**config.mk**
```make
export PLATFORM = asap7
export DESIGN_NAME = speaker_decide
export DESIGN_NICKNAME = d
export VERILOG_FILES = /design/src/rtl/speaker_decide.sv
export SDC_FILE = /design/constraint.sdc
export NUM_CORES = 1
export LEC_CHECK = 0
export ABC_AREA = 0
export BUFFER_PORTS_ARGS = -buffer_cell BUFx4_ASAP7_75t_R
export CAP_MARGIN = 20
export CORE_ASPECT_RATIO = 0.8
export CORE_MARGIN = 1.5
export CORE_UTILIZATION = 59
export CORNER = BC
export DETAILED_ROUTE_END_ITERATION = 10
export GPL_TIMING_DRIVEN = 0
export PLACE_DENSITY_LB_ADDON = 0.3
export SETUP_SLACK_MARGIN = 10.0
export SLEW_MARGIN = 20
export SYNTH_ARGS = -nofsm -noshare
export SYNTH_HDL_FRONTEND = slang
export SYNTH_SLANG_ARGS = --single-unit
```
**constraint.sdc**
```tcl
# times in ps, capacitances in fF
create_clock -name clk -period 1532 [get_ports clk]
set_input_delay 76.6 -clock clk [delete_from_list [all_inputs] [get_ports clk]]
set_output_delay 76.6 -clock clk [all_outputs]
set_load 1 [all_outputs]
```
**src/rtl/speaker_decide.sv**
```systemverilog
`default_nettype none
// ============================================================================
//  Module      : speaker_decide
//  Description : Speaker decision stage behind the Euclidean distance engine.
//                Collects one distortion per speaker codebook, tracks the
//                best and second-best distortion and the winning id, then
//                applies an absolute threshold and a confidence-margin test.
//                The result is presented on a valid/ready output.
//  Revision    : 1.0 - initial release
// ============================================================================
module speaker_decide #(
    parameter int N_SPK       = 4,
    parameter int DIST_WIDTH  = 30,
    parameter int THR_WIDTH   = 16,
    parameter int FRAME_WIDTH = 9,
    parameter int MARGIN_MIN  = 256
) (
    input  logic                   clk,
    input  logic                   rst,
    input  logic                   start,
    input  logic [FRAME_WIDTH-1:0] frame_num,
    input  logic [THR_WIDTH-1:0]   thr_per_frame,
    input  logic                   dist_valid,
    input  logic [DIST_WIDTH-1:0]  dist_data,
    output logic                   dist_ready,
    output logic                   busy,
    output logic                   dec_valid,
    input  logic                   dec_ready,
    output logic [3:0]             dec_id,
    output logic [DIST_WIDTH-1:0]  dec_dist,
    output logic [DIST_WIDTH-1:0]  dec_margin,
    output logic                   dec_reject,
    output logic                   err_overrun
);

    localparam int         c_PROD_W = THR_WIDTH + FRAME_WIDTH;
    localparam int         c_CMP_W  = (DIST_WIDTH > c_PROD_W) ? DIST_WIDTH : c_PROD_W;
    localparam logic [3:0] c_LAST   = 4'(N_SPK - 1);

    typedef enum logic [2:0] {
        S_IDLE    = 3'd0,
        S_COLLECT = 3'd1,
        S_SCALE   = 3'd2,
        S_DECIDE  = 3'd3,
        S_HOLD    = 3'd4
    } state_t;

    state_t                  r_state;
    logic                    r_in_valid;
    logic [DIST_WIDTH-1:0]   r_in_data;
    logic [FRAME_WIDTH-1:0]  r_frame_num;
    logic [THR_WIDTH-1:0]    r_thr;
    logic [3:0]              r_cnt;
    logic [3:0]              r_id;
    logic [DIST_WIDTH-1:0]   r_min1;
    logic [DIST_WIDTH-1:0]   r_min2;
    logic [c_PROD_W-1:0]     r_thr_scaled;

    logic [DIST_WIDTH-1:0]   w_margin;
    logic [c_CMP_W-1:0]      w_min1_ext;
    logic [c_CMP_W-1:0]      w_thr_ext;
    logic                    w_reject;

    // With a single codebook there is no runner-up, so the margin is
    // reported as fully confident rather than as all-ones minus the winner.
    generate
        if (N_SPK == 1) begin : g_single
            assign w_margin = '1;
        end else begin : g_multi
            assign w_margin = r_min2 - r_min1;
        end
    endgenerate

    assign w_min1_ext = c_CMP_W'(r_min1);
    assign w_thr_ext  = c_CMP_W'(r_thr_scaled);
    assign w_reject   = (w_min1_ext > w_thr_ext)
                      | (w_margin < DIST_WIDTH'(MARGIN_MIN))
                      | (r_frame_num == '0);

    assign busy       = (r_state != S_IDLE);
    assign dist_ready = (r_state == S_COLLECT);

    // Register the incoming strobe: the distortion arrives straight off the
    // engine's accumulator, so the compare chain starts from a flop.
    always_ff @(posedge clk or posedge rst) begin
        if (rst) begin
            r_in_valid <= 1'b0;
            r_in_data  <= '0;
        end else begin
            r_in_valid <= dist_valid;
            r_in_data  <= dist_data;
        end
    end

    // Round sequencer: collect, scale threshold, decide, hold for handshake.
    always_ff @(posedge clk or posedge rst) begin
        if (rst) begin
            r_state      <= S_IDLE;
            r_frame_num  <= '0;
            r_thr        <= '0;
            r_cnt        <= '0;
            r_id         <= '0;
            r_min1       <= '1;
            r_min2       <= '1;
            r_thr_scaled <= '0;
            dec_valid    <= 1'b0;
            dec_id       <= '0;
            dec_dist     <= '0;
            dec_margin   <= '0;
            dec_reject   <= 1'b0;
            err_overrun  <= 1'b0;
        end else begin
            case (r_state)
                S_IDLE: begin
                    if (start) begin
                        r_frame_num <= frame_num;
                        r_thr       <= thr_per_frame;
                        r_cnt       <= '0;
                        r_id        <= '0;
                        r_min1      <= '1;
                        r_min2      <= '1;
                        err_overrun <= 1'b0;
                        r_state     <= S_COLLECT;
                    end
                end
                S_COLLECT: begin
                    if (r_in_valid) begin
                        // Strict compares: on a tie the earlier speaker keeps the win.
                        if (r_in_data < r_min1) begin
                            r_min2 <= r_min1;
                            r_min1 <= r_in_data;
                            r_id   <= r_cnt;
                        end else if (r_in_data < r_min2) begin
                            r_min2 <= r_in_data;
                        end
                        r_cnt <= r_cnt + 4'd1;
                        if (r_cnt == c_LAST) begin
                            r_state <= S_SCALE;
                        end
                    end
                end
                S_SCALE: begin
                    r_thr_scaled <= c_PROD_W'(r_thr) * c_PROD_W'(r_frame_num);
                    r_state      <= S_DECIDE;
                end
                S_DECIDE: begin
                    dec_id     <= r_id;
                    dec_dist   <= r_min1;
                    dec_margin <= w_margin;
                    dec_reject <= w_reject;
                    dec_valid  <= 1'b1;
                    r_state    <= S_HOLD;
                end
                S_HOLD: begin
                    if (dec_valid && dec_ready) begin
                        dec_valid <= 1'b0;
                        r_state   <= S_IDLE;
                    end
                end
                default: begin
                    r_state <= S_IDLE;
                end
            endcase
            // A strobe arriving while not collecting is dropped but flagged;
            // placed last so it also wins over the clear on start.
            if (r_in_valid && (r_state != S_COLLECT)) begin
                err_overrun <= 1'b1;
            end
        end
    end

endmodule
`default_nettype wire
```
==> impl_results.md, run 1 <==
* Crit path capture type: register
* Flop2flop setup slack at 880 ps
* Fin crit share at 0.4255
* Vias at about 19000
* CP Launch Type: register
* Hold Path Stages at 1
* Post-CTS sizing at 0
* # Max-Cap Violations at 0
* GPL Wtd Cong at 0.6225
* Hold_sp: dist_data[9]
* Avg Cell Area, Syn at approximately 0.13 sq um
* #FFs+latches synth at 219
* Critical path type: reg -> reg
* Avg Vias per Cell at 7.571
* Final nets at 2513
* Hold-fix buffers, CTS at 0
* Routed WL at slightly below 6000 microns
* Most frequent CP cell: FAx1
* Largest net degree at the start of global routing at 50
* Row Count at just under 70
* Synth Instances at between 1500 and 2000
* Final setup viols at 0
* Drt first pass iters at 4
* Postcts setup bufs at 0
* Non-filler cells, final at 2498
* Min-delay worst type: in -> reg
* Drt first-iter violations at around 400
* GRT Residual Overflow at 0
* Placed insts at 2475
* Slowest-stage cell, CP: FAx1
* Clk_skew at ~6.3 ps
* Crit path DAT at 698 ps
* Yosys warns at 1
* Reg2reg path depth at 22
* Slew Viols, Final at 0
* Longest Clk Path Bufs at 3
* Area grow syn2layout at 13.16%
* Final Hold Fails at 0
* Share of layout cells above drive strength 1 at 0.3569
* Final HPWL DP at 4574 microns
* DRC at 0
* CTS clk-pin slew, worst paths at 16 ps
* Synthesized area at 258.9 sq um
* PortBufs at 128
* Global-route wire length before repair at approximately 9000 microns
* Storage cell area at between 80 and 90 sq um
* Antenna viol nets, final at 0
* Max stage delay on crit path at roughly 70 ps
* Status: completed
* Post-route minimum period at 651.8 ps
* GRT Overall Usage at 0.1192
* Worst-path cell chain: BUFx2 > BUFx2 > NOR2x1 > FAx1 > INVx1 > FAx1 > XOR2x2 > FAx1 > INVx1 > FAx1 > AOI22x1 > AO221x1 > OA211x2 > OA21x2 > OR3x1 > MAJx2 > AO221x1 > OA211x2 > AND3x1 > AO21x1 > XOR2x2 > AO21x1
* Main synth FF type: DFFASRHQNx1
* Routed len/inst at 2.308 microns
* Synth cell types at 49
* Worst reg2reg path endpoint: r_thr_scaled[23]$_DFFE_PP0P_
* Clk root buf: BUFx8
* Worst-path maximum fanout at 10
* Multi-input gate area at between 150 and 200 sq um
* Share of flip-flops with an asynchronous set or reset at 1.000
* Die W at 26.42 microns
* Io pins at 129
* TritonCTS clock tree: done
* Clock Latency Late Sink at approximately 64 ps
* Worst-Margin Slew at 107.1 ps
* Register area share after synthesis at 0.3207
* Critical Path RT at 1578 ps
* Relative slew slack at 0.6653
* Clock sink count at 219
* Antenna diodes at 0
* Die height at 21.74 microns
* End point of the worst hold path: r_in_data[9]$_DFF_PP0_
* CORE AREA at 429.3 sq um
* FMAX at around 1.5 GHz
* Unrepaired setup endpoints after global routing: false
* Reg2Reg Launch Point: r_frame_num[1]$_DFFE_PP0P_
* Setup TNS at 0 ps
* Cts bufs inserted at 14
* Number of fill cells at between 2000 and 2500
* Vias in the first global route at between 15000 and 20000
* Die area at 574.3 sq um
* Initial Utilization at 0.6031
* Max H-tree Level at 1
==> cells in the mapped netlist (9+ instances only) <==
cell         instances  area [sq um]
AO21x1              69         6.036
NAND2x1            160         14.00
BUFx2              110         8.019
AND5x1               9         1.050
AOI21x1             26         3.033
OR3x1               78         6.823
NOR2x1             170         14.87
OA211x2             37         4.316
DFFASRHQNx1        219         83.02
OAI21x1             18         2.100
XNOR2x2            110         17.64
FAx1                98         20.00
OR2x2               40         3.499
INVx1              321         14.04
BUFx3               10        0.8748
AND3x1              35         3.062
MAJx2               51         6.692
AND2x2              61         5.336
XOR2x2              28         4.491
AO22x1              17         2.231
OA21x2             196         20.00
AND4x1              19         1.939
AOI22x1              9         1.312
AO221x1             19         2.770
==> cell type report <==
type	instances	area share
buffer	128	0.03404
clock buffer	19	0.01717
clock inverter	4	0.002886
inverter	329	0.05006
multi-input combinational	1311	0.5162
sequential	219	0.2834
tap	136	0.01354
tie	219	0.03270
timing repair buffer	133	0.05006
==> how the worst max path moves through the flow <==
stage | startpoint | to | slack, ps | depth (start not counted)
finish | r_frame_num[1]$_DFFE_PP0P_ | r_thr_scaled[23]$_DFFE_PP0P_ | 880 | 22
global route | r_frame_num[0]$_DFFE_PP0P_ | r_thr_scaled[23]$_DFFE_PP0P_ | 858 | 22
CTS | r_frame_num[2]$_DFFE_PP0P_ | r_thr_scaled[23]$_DFFE_PP0P_ | 881 | 23
detailed placement | r_frame_num[2]$_DFFE_PP0P_ | r_thr_scaled[23]$_DFFE_PP0P_ | 888 | 23
global placement | rst | r_min1[22]$_DFFE_PP1P_ | 627 | 2
floorplan | rst | r_min1[0]$_DFFE_PP1P_ | 821 | 1
==> stage by stage <==
step | util | hold WS (ps) | instance area (sq um) | worst slack [ps]
3_3_place_gp | 0.6650 | 39.28 | 285.5 | 626.8
3_5_place_dp | 0.6688 | 39.74 | 287.1 | 888.5
4_1_cts | 0.6824 | 12.79 | 293.0 | 881.5
5_1_grt | 0.6824 | 10.08 | 293.0 | 857.8
2_1_floorplan | - | 38.08 | 268.4 | 821.2
6_report | 0.6824 | 15.22 | 293.0 | 880.2
==> registers in the layout, summed over array words and instances (netlist names), 3 cells and up <==
register	flops
dec_dist	30
r_in_data	30
r_state	3
dec_margin	30
r_id	4
r_frame_num	9
r_min1	30
r_cnt	4
r_min2	30
r_thr	16
dec_id	4
r_thr_scaled	25
==> metal layers <==
layer / part of all wire / up-vias / routed length, microns / track usage
M1: - / 6671 / - / -
M2: 0.34 / 10520 / 1976 / 0.2949
M3: 0.48 / 1584 / 2786 / 0.2391
M4: 0.15 / 136 / 882 / 0.03464
M5: 0.019 / 3 / 111 / 0.01420
M6: 0.0012 / 0 / 7 / 0
M7: 0 / - / 0 / 0
==> cells by family (layout without fill, tap and decap cells) <==
group           Yosys count  in the layout  synth area share
xor+xnor                143            143           0.08887
flops                   219            219            0.3207
fa+ha+maj               149            149            0.1031
simple gates            585            585            0.2013
other cells               1            219         0.0001689
buf+inv                 457            613           0.09506
compound gates          434            434            0.1909
==> cells in the final DEF, fill, tap and decap left out, types with 4 or more instances in the layout <==
cell / synthesis / routed
AND2x2: 61 / 61
AND3x1: 35 / 35
AND4x1: 19 / 19
AND5x1: 9 / 9
AO211x2: 6 / 6
AO21x1: 69 / 69
AO221x1: 19 / 19
AO22x1: 17 / 17
AO31x2: 4 / 4
AO32x1: 4 / 4
AOI211x1: 5 / 5
AOI21x1: 26 / 26
AOI22x1: 9 / 9
BUFx16f: 0 / 17
BUFx2: 110 / 111
BUFx3: 10 / 10
BUFx4: 0 / 128
BUFx6f: 5 / 5
BUFx8: 0 / 5
DFFASRHQNx1: 219 / 219
FAx1: 98 / 98
INVx1: 321 / 320
INVx2: 5 / 5
MAJx2: 51 / 51
NAND2x1: 160 / 160
NOR2x1: 170 / 170
OA211x2: 37 / 37
OA21x2: 196 / 196
OA22x2: 4 / 4
OA31x2: 4 / 4
OAI21x1: 18 / 18
OAI22x1: 5 / 5
OR2x2: 40 / 40
OR3x1: 78 / 78
OR4x1: 8 / 8
TIEHIx1: 1 / 219
XNOR2x2: 110 / 110
XOR2x1: 5 / 5
XOR2x2: 28 / 28
==> critical path: cells and delay by family (launching register included) <==
kind / cells / cell delay [ps]
xor gates and xnor gates: 2 / 58
adders and majority gates: 5 / 209
AOI/OAI and AO/OA: 8 / 169
and+or+nand+nor: 3 / 56
DFF: 1 / 39
buffers and inverters: 4 / 98
Power of run 1 is left out: the tool's default activity adds up to more than one toggle a clock period on the data nets, which glitch-free logic cannot reach.
==> run 2, diff against run 1 <==
- ABC_AREA: 0 -> 1
- clock period: 1532 -> 630 ps (I/O delays scaled with it)
==> run 2 against run 1 <==
  * Core utilization increased by 0.48 points
  * Die area increased by 5.9%
  * Synthesized area increased by 6.8%
  * Sequential share of layout area decreased by 2.3 points
  * Wire length increased by 9.6%
  * Via count increased by 9.4%
  * Global-route usage increased by 0.64 points
  * Highest routed layer unchanged
==> impl_results.md, run 2 <==
* Cts bufs inserted at 14 (unchanged)
* Status: completed
* Unrepaired setup endpoints after global routing: false
* Synth cell types at 37 (-24%)
* Slew Viols, Final at 0 (unchanged)
* Critical Path RT at 682 ps (-896 ps)
* Die area at 608.4 sq um (+5.9%)
* Die height at 22.36 microns (+2.9%)
* Setup TNS at 0 ps (unchanged)
* Fin crit share at 0.8560 (+0.4305)
* Hold_ws at 2.025 ps (-13.19 ps)
* Avg Vias per Cell at 7.057 (-6.8%)
* Critical path type: reg -> reg
* Vias at 20700 (+9.4%)
* Min-delay worst type: in -> reg
* Synth Instances at 2292 (+15%)
* CP Launch Type: register
* Synth top area share at 0.3002 (-0.02046)
* Simple-gate share of the synthesized area at 0.2691 (+0.06783)
* Relative slew slack at 0.4347 (-0.2306)
* Max H-tree Level at 1 (unchanged)
* Avg Cell Area, Syn at 0.1207 sq um (-7.4%)
* Post-CTS sizing at 0 (unchanged)
* Routed len/inst at 2.155 microns (-6.6%)
* FMAX at 1.854 GHz (+21%)
* Row Count at 71 (+4.4%)
* Main synth FF type: DFFASRHQNx1
* Yosys warns at 1 (unchanged)
* Longest Clk Path Bufs at 3 (unchanged)
* CP bufs+invs at 6 (+2)
* Final HPWL DP at 5035 microns (+10%)
* Vias in the first global route at 19280 (+11%)
* Drt first-iter violations at 452 (+12%)
* Io pins at 129 (unchanged)
* Drt first pass iters at 6 (+2)
* Final Hold Fails at 0 (unchanged)
* Worst-Margin Slew at 180.9 ps (+73.78 ps)
* Most frequent cells in the layout: INVx1 (438), NOR2x1 (323), NAND2x1 (276)
* Clock Latency Late Sink at 68 ps (+4 ps)
* Largest area contributor in the synthesized netlist: DFFASRHQNx1
* Main combinational cell family by area after synthesis: simple AND/OR/NAND/NOR gates
* Leading post-synthesis cells by cell area: DFFASRHQNx1 (30%), NOR2x1 (10%), NAND2x1 (8.7%)
* Crit path capture type: register
* Share of layout cells above drive strength 1 at 0.2401 (-0.1168)
* CORE AREA at 463.8 sq um (+8.0%)
* Post-route minimum period at 539.3 ps (-112.5 ps)
* Slowest-stage cell, CP: FAx1
* Cell with the most instances after synthesis: INVx1
* Area grow syn2layout at 15.25%
* Die W at 27.21 microns (+3.0%)
* Cell family with most CP delay: buffers and inverters
* Most common cell after layout, fill and taps aside: INVx1
* Xor/xnor share of the synthesized area at 0.07307 (-0.01579)
* Adder-cell area share of the yosys netlist at 0.08135 (-0.02176)
* PortBufs at 128 (unchanged)
* GRT Overall Usage at 0.1256 (+0.006371)
* Post-synth top cells: INVx1 (439), NOR2x1 (323), NAND2x1 (276), DFFASRHQNx1 (219), AO21x1 (197)
* Number of fill cells at 2423 (+7.7%)
* Worst-path maximum fanout at 10 (unchanged)
* Clock sink count at 219 (unchanged)
* Max stage delay on crit path at 50 ps (-20 ps)
* #FFs+latches synth at 219 (unchanged)
* Largest net degree at the start of global routing at 82 (+64%)
* GRT Residual Overflow at 0 (unchanged)
* Antenna diodes at 0 (unchanged)
* Routed WL at 6320 microns (+9.6%)
* Global-route wire length before repair at 9977 microns (+10%)
* Initial Utilization at 0.5963 (-0.006780)
* Share of flip-flops with an asynchronous set or reset at 1.000 (unchanged)
* Clk root buf: BUFx8
* Compound-Gate Fraction of Synth Area at 0.1715 (-0.01940)
* Clk_skew at 8.330 ps (+2.020 ps)
* Final setup viols at 0 (unchanged)
* Final nets at 2941 (+17%)
* Worst-path cell chain: BUFx2 > BUFx2 > NOR2x1 > FAx1 > INVx1 > FAx1 > XOR2x2 > XOR2x2 > FAx1 > INVx1 > FAx1 > INVx1 > AO21x1 > AO21x1 > AO21x1 > AO221x1 > BUFx2 > NAND2x1 > AO21x1 > AND3x1 > OAI21x1 > OAI21x1
* TritonCTS clock tree: done
* # Max-Cap Violations at 0 (unchanged)
* Synthesized area at 276.5 sq um (+6.8%)
* CTS clk-pin slew, worst paths at 15 ps (about the same)
* GPL Wtd Cong at 0.6164 (-0.98%)
* DRC at 0 (unchanged)
* Crit path DAT at 591 ps (-107 ps)
* Antenna viol nets, final at 0 (unchanged)
* Register area share after synthesis at 0.3002 (-0.02046)
==> run 2: cell count changes after synthesis, sizes merged, moves of 77 or more <==
cell / delta
OA21: -160
AO21: +126
NOR2: +154
INV: +114
OR3: -77
NAND2: +116
==> run 2: worst paths after layout <==
kind	start	endpoint	slack (ps)	depth (start not counted)
worst min register to register	r_thr_scaled[23]$_DFFE_PP0P_	r_thr_scaled[23]$_DFFE_PP0P_	43	1
min in group asynchronous	rst	r_in_data[5]$_DFF_PP0_	8	4
worst max-delay path	r_frame_num[1]$_DFFE_PP0P_	r_thr_scaled[23]$_DFFE_PP0P_	91	22
worst min-delay path	thr_per_frame[6]	r_thr[6]$_DFFE_PP0P_	2	4
max in group asynchronous	rst	r_min1[21]$_DFFE_PP1P_	468	5
worst max register to register	r_frame_num[1]$_DFFE_PP0P_	r_thr_scaled[23]$_DFFE_PP0P_	91	22
==> run 2: repair_timing <==
action / 4_1_cts / 5_1_grt
hold buffers: 127 / 0
setup buffers: 0 / 0
setup endpoints to repair: 0 / 0
endpoints found under the hold margin: 112 / 0
==> run 2: final cells by class <==
class / count / area (sq um) / area share
multi-input combinational: 1503 / 164.5 / 0.5163
sequential: 219 / 83.02 / 0.2605
timing repair buffer: 257 / 22.96 / 0.07205
inverter: 443 / 19.52 / 0.06126
tie: 219 / 9.579 / 0.03006
buffer: 126 / 9.492 / 0.02978
clock buffer: 17 / 4.782 / 0.01501
tap: 142 / 4.141 / 0.01299
clock inverter: 7 / 0.6707 / 0.002104
==> run 2: cells by family after synthesis <==
logic type	Yosys count
other	1
xor gates and xnor gates	126
AOI/OAI and AO/OA	450
and+or+nand+nor	810
buffers and inverters	569
DFF	219
adders and majority gates	117
==> run 2: per-layer routing <==
layer	vias to the layer above	global-route usage	wire length (microns)
M5	6	0.02107	188
M6	0	0	2
M7	-	0	0
M1	7591	-	-
M2	11340	0.2965	2107
M4	173	0.02847	843
M3	1591	0.2646	3178
==> run 2: worst min-delay path: cells and delay by family <==
kind | cells | cell delay [ps]
AND/OR/NAND/NOR | 1 | 11
buffers and inverters | 2 | 27
AO/OA/AOI/OAI | 1 | 12
==> run 2: stage by stage <==
step | worst slack, ps | instance area [sq um] | util | instances
after floorplan | 130.6 | 286.1 | - | 2510
after global placement | 100.4 | 303.3 | 0.6540 | 2780
after detailed placement | 96.72 | 304.0 | 0.6555 | 2782
after CTS | 93.13 | 318.7 | 0.6872 | 2933
after global routing | 70.24 | 318.7 | 0.6872 | 2933
final | 90.70 | 318.7 | 0.6872 | 2933
Power of run 2 is left out for the same reason.
==> run 3, diff against run 2 <==
- ABC_AREA: 1 -> 0
- BUFFER_PORTS_ARGS: -buffer_cell BUFx4_ASAP7_75t_R -> -buffer_cell BUFx2_ASAP7_75t_R
- CORE_UTILIZATION: 59 -> 60
==> run 3 against run 2 <==
  * Count of clock-buffer cells in the layout grew 1
  * Core utilization grew 2.3 points
  * Sequential share of layout area grew 1.4 points
  * Via count shrank 4.7%
  * Clock skew shrank 1.2 ps
  * Register-to-register slack lost 59 ps
  * Final area shrank 5.2%
  * Worst hold slack lost 1.0 ps
  * Die area shrank 7.0%
  * Critical endpoint unchanged
==> impl_results.md, run 3 (synthesis gave the netlist of run 1 again) <==
* Die area at 565.9 sq um (-7.0%)
* TritonCTS clock tree: done
* Most frequent cells in the layout: BUFx2 (390), INVx1 (320), DFFASRHQNx1 (219), TIEHIx1 (219), OA21x2 (196)
* Reg2reg path depth at 23 (+4.5%)
* M4 WL post-DR at 851 microns (+0.95%)
* Clk_skew at 7.113 ps (-1.216 ps)
* Hold_ws at 1.019 ps (-1.005 ps)
* Max H-tree Level at 1 (unchanged)
* Avg Vias per Cell at 7.378 (+4.6%)
* Final Hold Fails at 0 (unchanged)
* Vias in the first global route at 18090 (-6.2%)
* M3 wire len at 2889 microns (-9.1%)
* Storage cell area at 83.02 sq um (unchanged)
* Clock Latency Late Sink at 65 ps (-2 ps)
* Post-layout instance area at 302.2 sq um (-5.2%)
* CTS clk-pin slew, worst paths at 17 ps (+2 ps)
* Routed WL at 5903 microns (-6.6%)
* Multi-input gate area at 151.2 sq um (-8.1%)
* Global-route wire length before repair at 9286 microns (-6.9%)
* Share of layout cells above drive strength 1 at 0.4013 (+0.1612)
* WL M2 at 2003 microns (-4.9%)
* Slew Viols, Final at 0 (unchanged)
* Routed len/inst at 2.208 microns (+2.5%)
* Relative slew slack at 0.3670 (-0.06767)
* Final nets at 2687 (-8.6%)
* Critical path type: reg -> reg
* Antenna diodes at 0 (unchanged)
* DRC at 0 (unchanged)
* Number of fill cells at 2154 (-11%)
* Die height at 21.58 microns (-3.5%)
* FMAX at 1.670 GHz (-9.9%)
* Hold_sp: start
* Reg2Reg Launch Point: r_frame_num[1]$_DFFE_PP0P_
* Min-delay worst type: in -> reg
* Final setup viols at 0 (unchanged)
* Row Count at 68 (-4.2%)
* Worst-path maximum fanout at 10 (unchanged)
* Initial Utilization at 0.6087 (+0.01240)
* Critical Path RT at 679 ps (-3 ps)
* Post-route minimum period at 598.6 ps (+59.33 ps)
* Longest Clk Path Bufs at 3 (unchanged)
* PortBufs at 128 (unchanged)
* Die W at 26.22 microns (-3.6%)
* Crit path capture type: register
* Drt first-iter violations at 528 (+17%)
* Unrepaired setup endpoints after global routing: false
* Flop2flop setup slack at 31 ps (-59 ps)
* Vias at 19720 (-4.7%)
* Worst reg2reg path endpoint: r_thr_scaled[23]$_DFFE_PP0P_
* CORE AREA at 425.3 sq um (-8.3%)
* Clock sink count at 219 (unchanged)
* Status: completed
* CP Launch Type: register
* # Max-Cap Violations at 0 (unchanged)
* GRT Residual Overflow at 0 (unchanged)
* Hold Path Stages at 4 (unchanged)
* Area of placed instances at 282.8 sq um (-7.0%)
* Area grow syn2layout at 16.72%
* Final HPWL DP at 4502 microns (-11%)
* Clk root buf: BUFx8
* Io pins at 129 (unchanged)
* End point of the worst hold path: r_state[0]$_DFFE_PP0P_
* Fin crit share at 0.9502 (+0.09418)
* Drt first pass iters at 4 (-2)
* Antenna viol nets, final at 0 (unchanged)
* Cts bufs inserted at 14 (unchanged)
* Worst-Margin Slew at 202.6 ps (+21.66 ps)
* Largest net degree at the start of global routing at 76 (-7.3%)
* GPL Wtd Cong at 0.6060 (-1.7%)
* GRT Overall Usage at 0.1243 (-0.001265)
* Most common cell after layout, fill and taps aside: BUFx2
* Crit path DAT at 647 ps (+56 ps)
run 3: cell count changes in the layout (fill, tap and decap cells not counted), sizes merged, moves of 35 or more:
cell,before,now
BUF,400,453
XOR2,80,33
AO21,197,71
NAND2,276,160
XNOR2,46,110
OR3,1,78
OR2,5,40
OA21,36,196
OAI21,64,18
INV,450,332
AOI21,89,26
NAND3,40,3
AND3,89,35
NOR2,324,170
run 3: how the worst max path moves through the flow:
| stage | to | start | slack, ps | cells after the start |
|---|---|---|---|---|
| final | r_thr_scaled[23]$_DFFE_PP0P_ | r_frame_num[1]$_DFFE_PP0P_ | 31 | 23 |
| after floorplan | r_thr_scaled[23]$_DFFE_PP0P_ | r_frame_num[2]$_DFFE_PP0P_ | 23 | 22 |
| after global routing | r_thr_scaled[22]$_DFFE_PP0P_ | r_frame_num[7]$_DFFE_PP0P_ | 11 | 22 |
| after detailed placement | r_thr_scaled[23]$_DFFE_PP0P_ | r_frame_num[1]$_DFFE_PP0P_ | -16 | 22 |
| after global placement | r_thr_scaled[23]$_DFFE_PP0P_ | r_frame_num[1]$_DFFE_PP0P_ | -9 | 22 |
| after CTS | r_thr_scaled[23]$_DFFE_PP0P_ | r_frame_num[5]$_DFFE_PP0P_ | 16 | 20 |
run 3: stage by stage:
step	TNS, ps	worst slack [ps]	instances	util
floorplan	0	23.31	2206	-
global placement	-8.683	-8.683	2470	0.6624
detailed placement	-17.70	-16.00	2473	0.6648
CTS	0	16.02	2667	0.7084
global route	0	10.82	2673	0.7105
finish	0	31.37	2673	0.7105
run 3: layer usage:
layer	vias up	track usage
M7	-	0
M6	0	0
M5	4	0.01861
M4	168	0.02867
M3	1665	0.2565
M2	10870	0.3017
M1	7020	-
run 3: critical path: stages (launching register included):
cell,delay [ps]
DFFASRHQNx1,40
BUFx3,23
BUFx4f,26
NOR2x1,14
FAx1,32
INVx1,15
FAx1,44
XOR2x2,33
XNOR2x2,27
FAx1,20
INVx1,16
FAx1,33
AOI22x1,15
AO221x1,28
OA211x2,27
OA21x2,17
OR3x1,25
MAJx2,23
AO221x1,22
OA211x2,29
AND3x1,13
AO21x1,16
XOR2x2,24
AO21x1,13
run 3: layout make-up:
| class | instances | share of cell area |
|---|---|---|
| plain buffers | 128 | 0.03435 |
| clock buffers | 18 | 0.01573 |
| clock inverters | 6 | 0.004149 |
| inverters | 329 | 0.04868 |
| multi-input cells | 1311 | 0.5004 |
| flip-flops and latches | 219 | 0.2747 |
| well taps | 136 | 0.01312 |
| tie cells | 219 | 0.03170 |
| repair buffers | 307 | 0.07710 |
run 3: what timing repair did:
item,4_1_cts,5_1_grt
resized for setup,3,18
endpoints found under the setup margin,5,3
setup buffers,7,5
hold buffers,163,1
pin swaps,8,10
hold endpoints to repair,144,1
Power of run 3 is left out for the same reason.
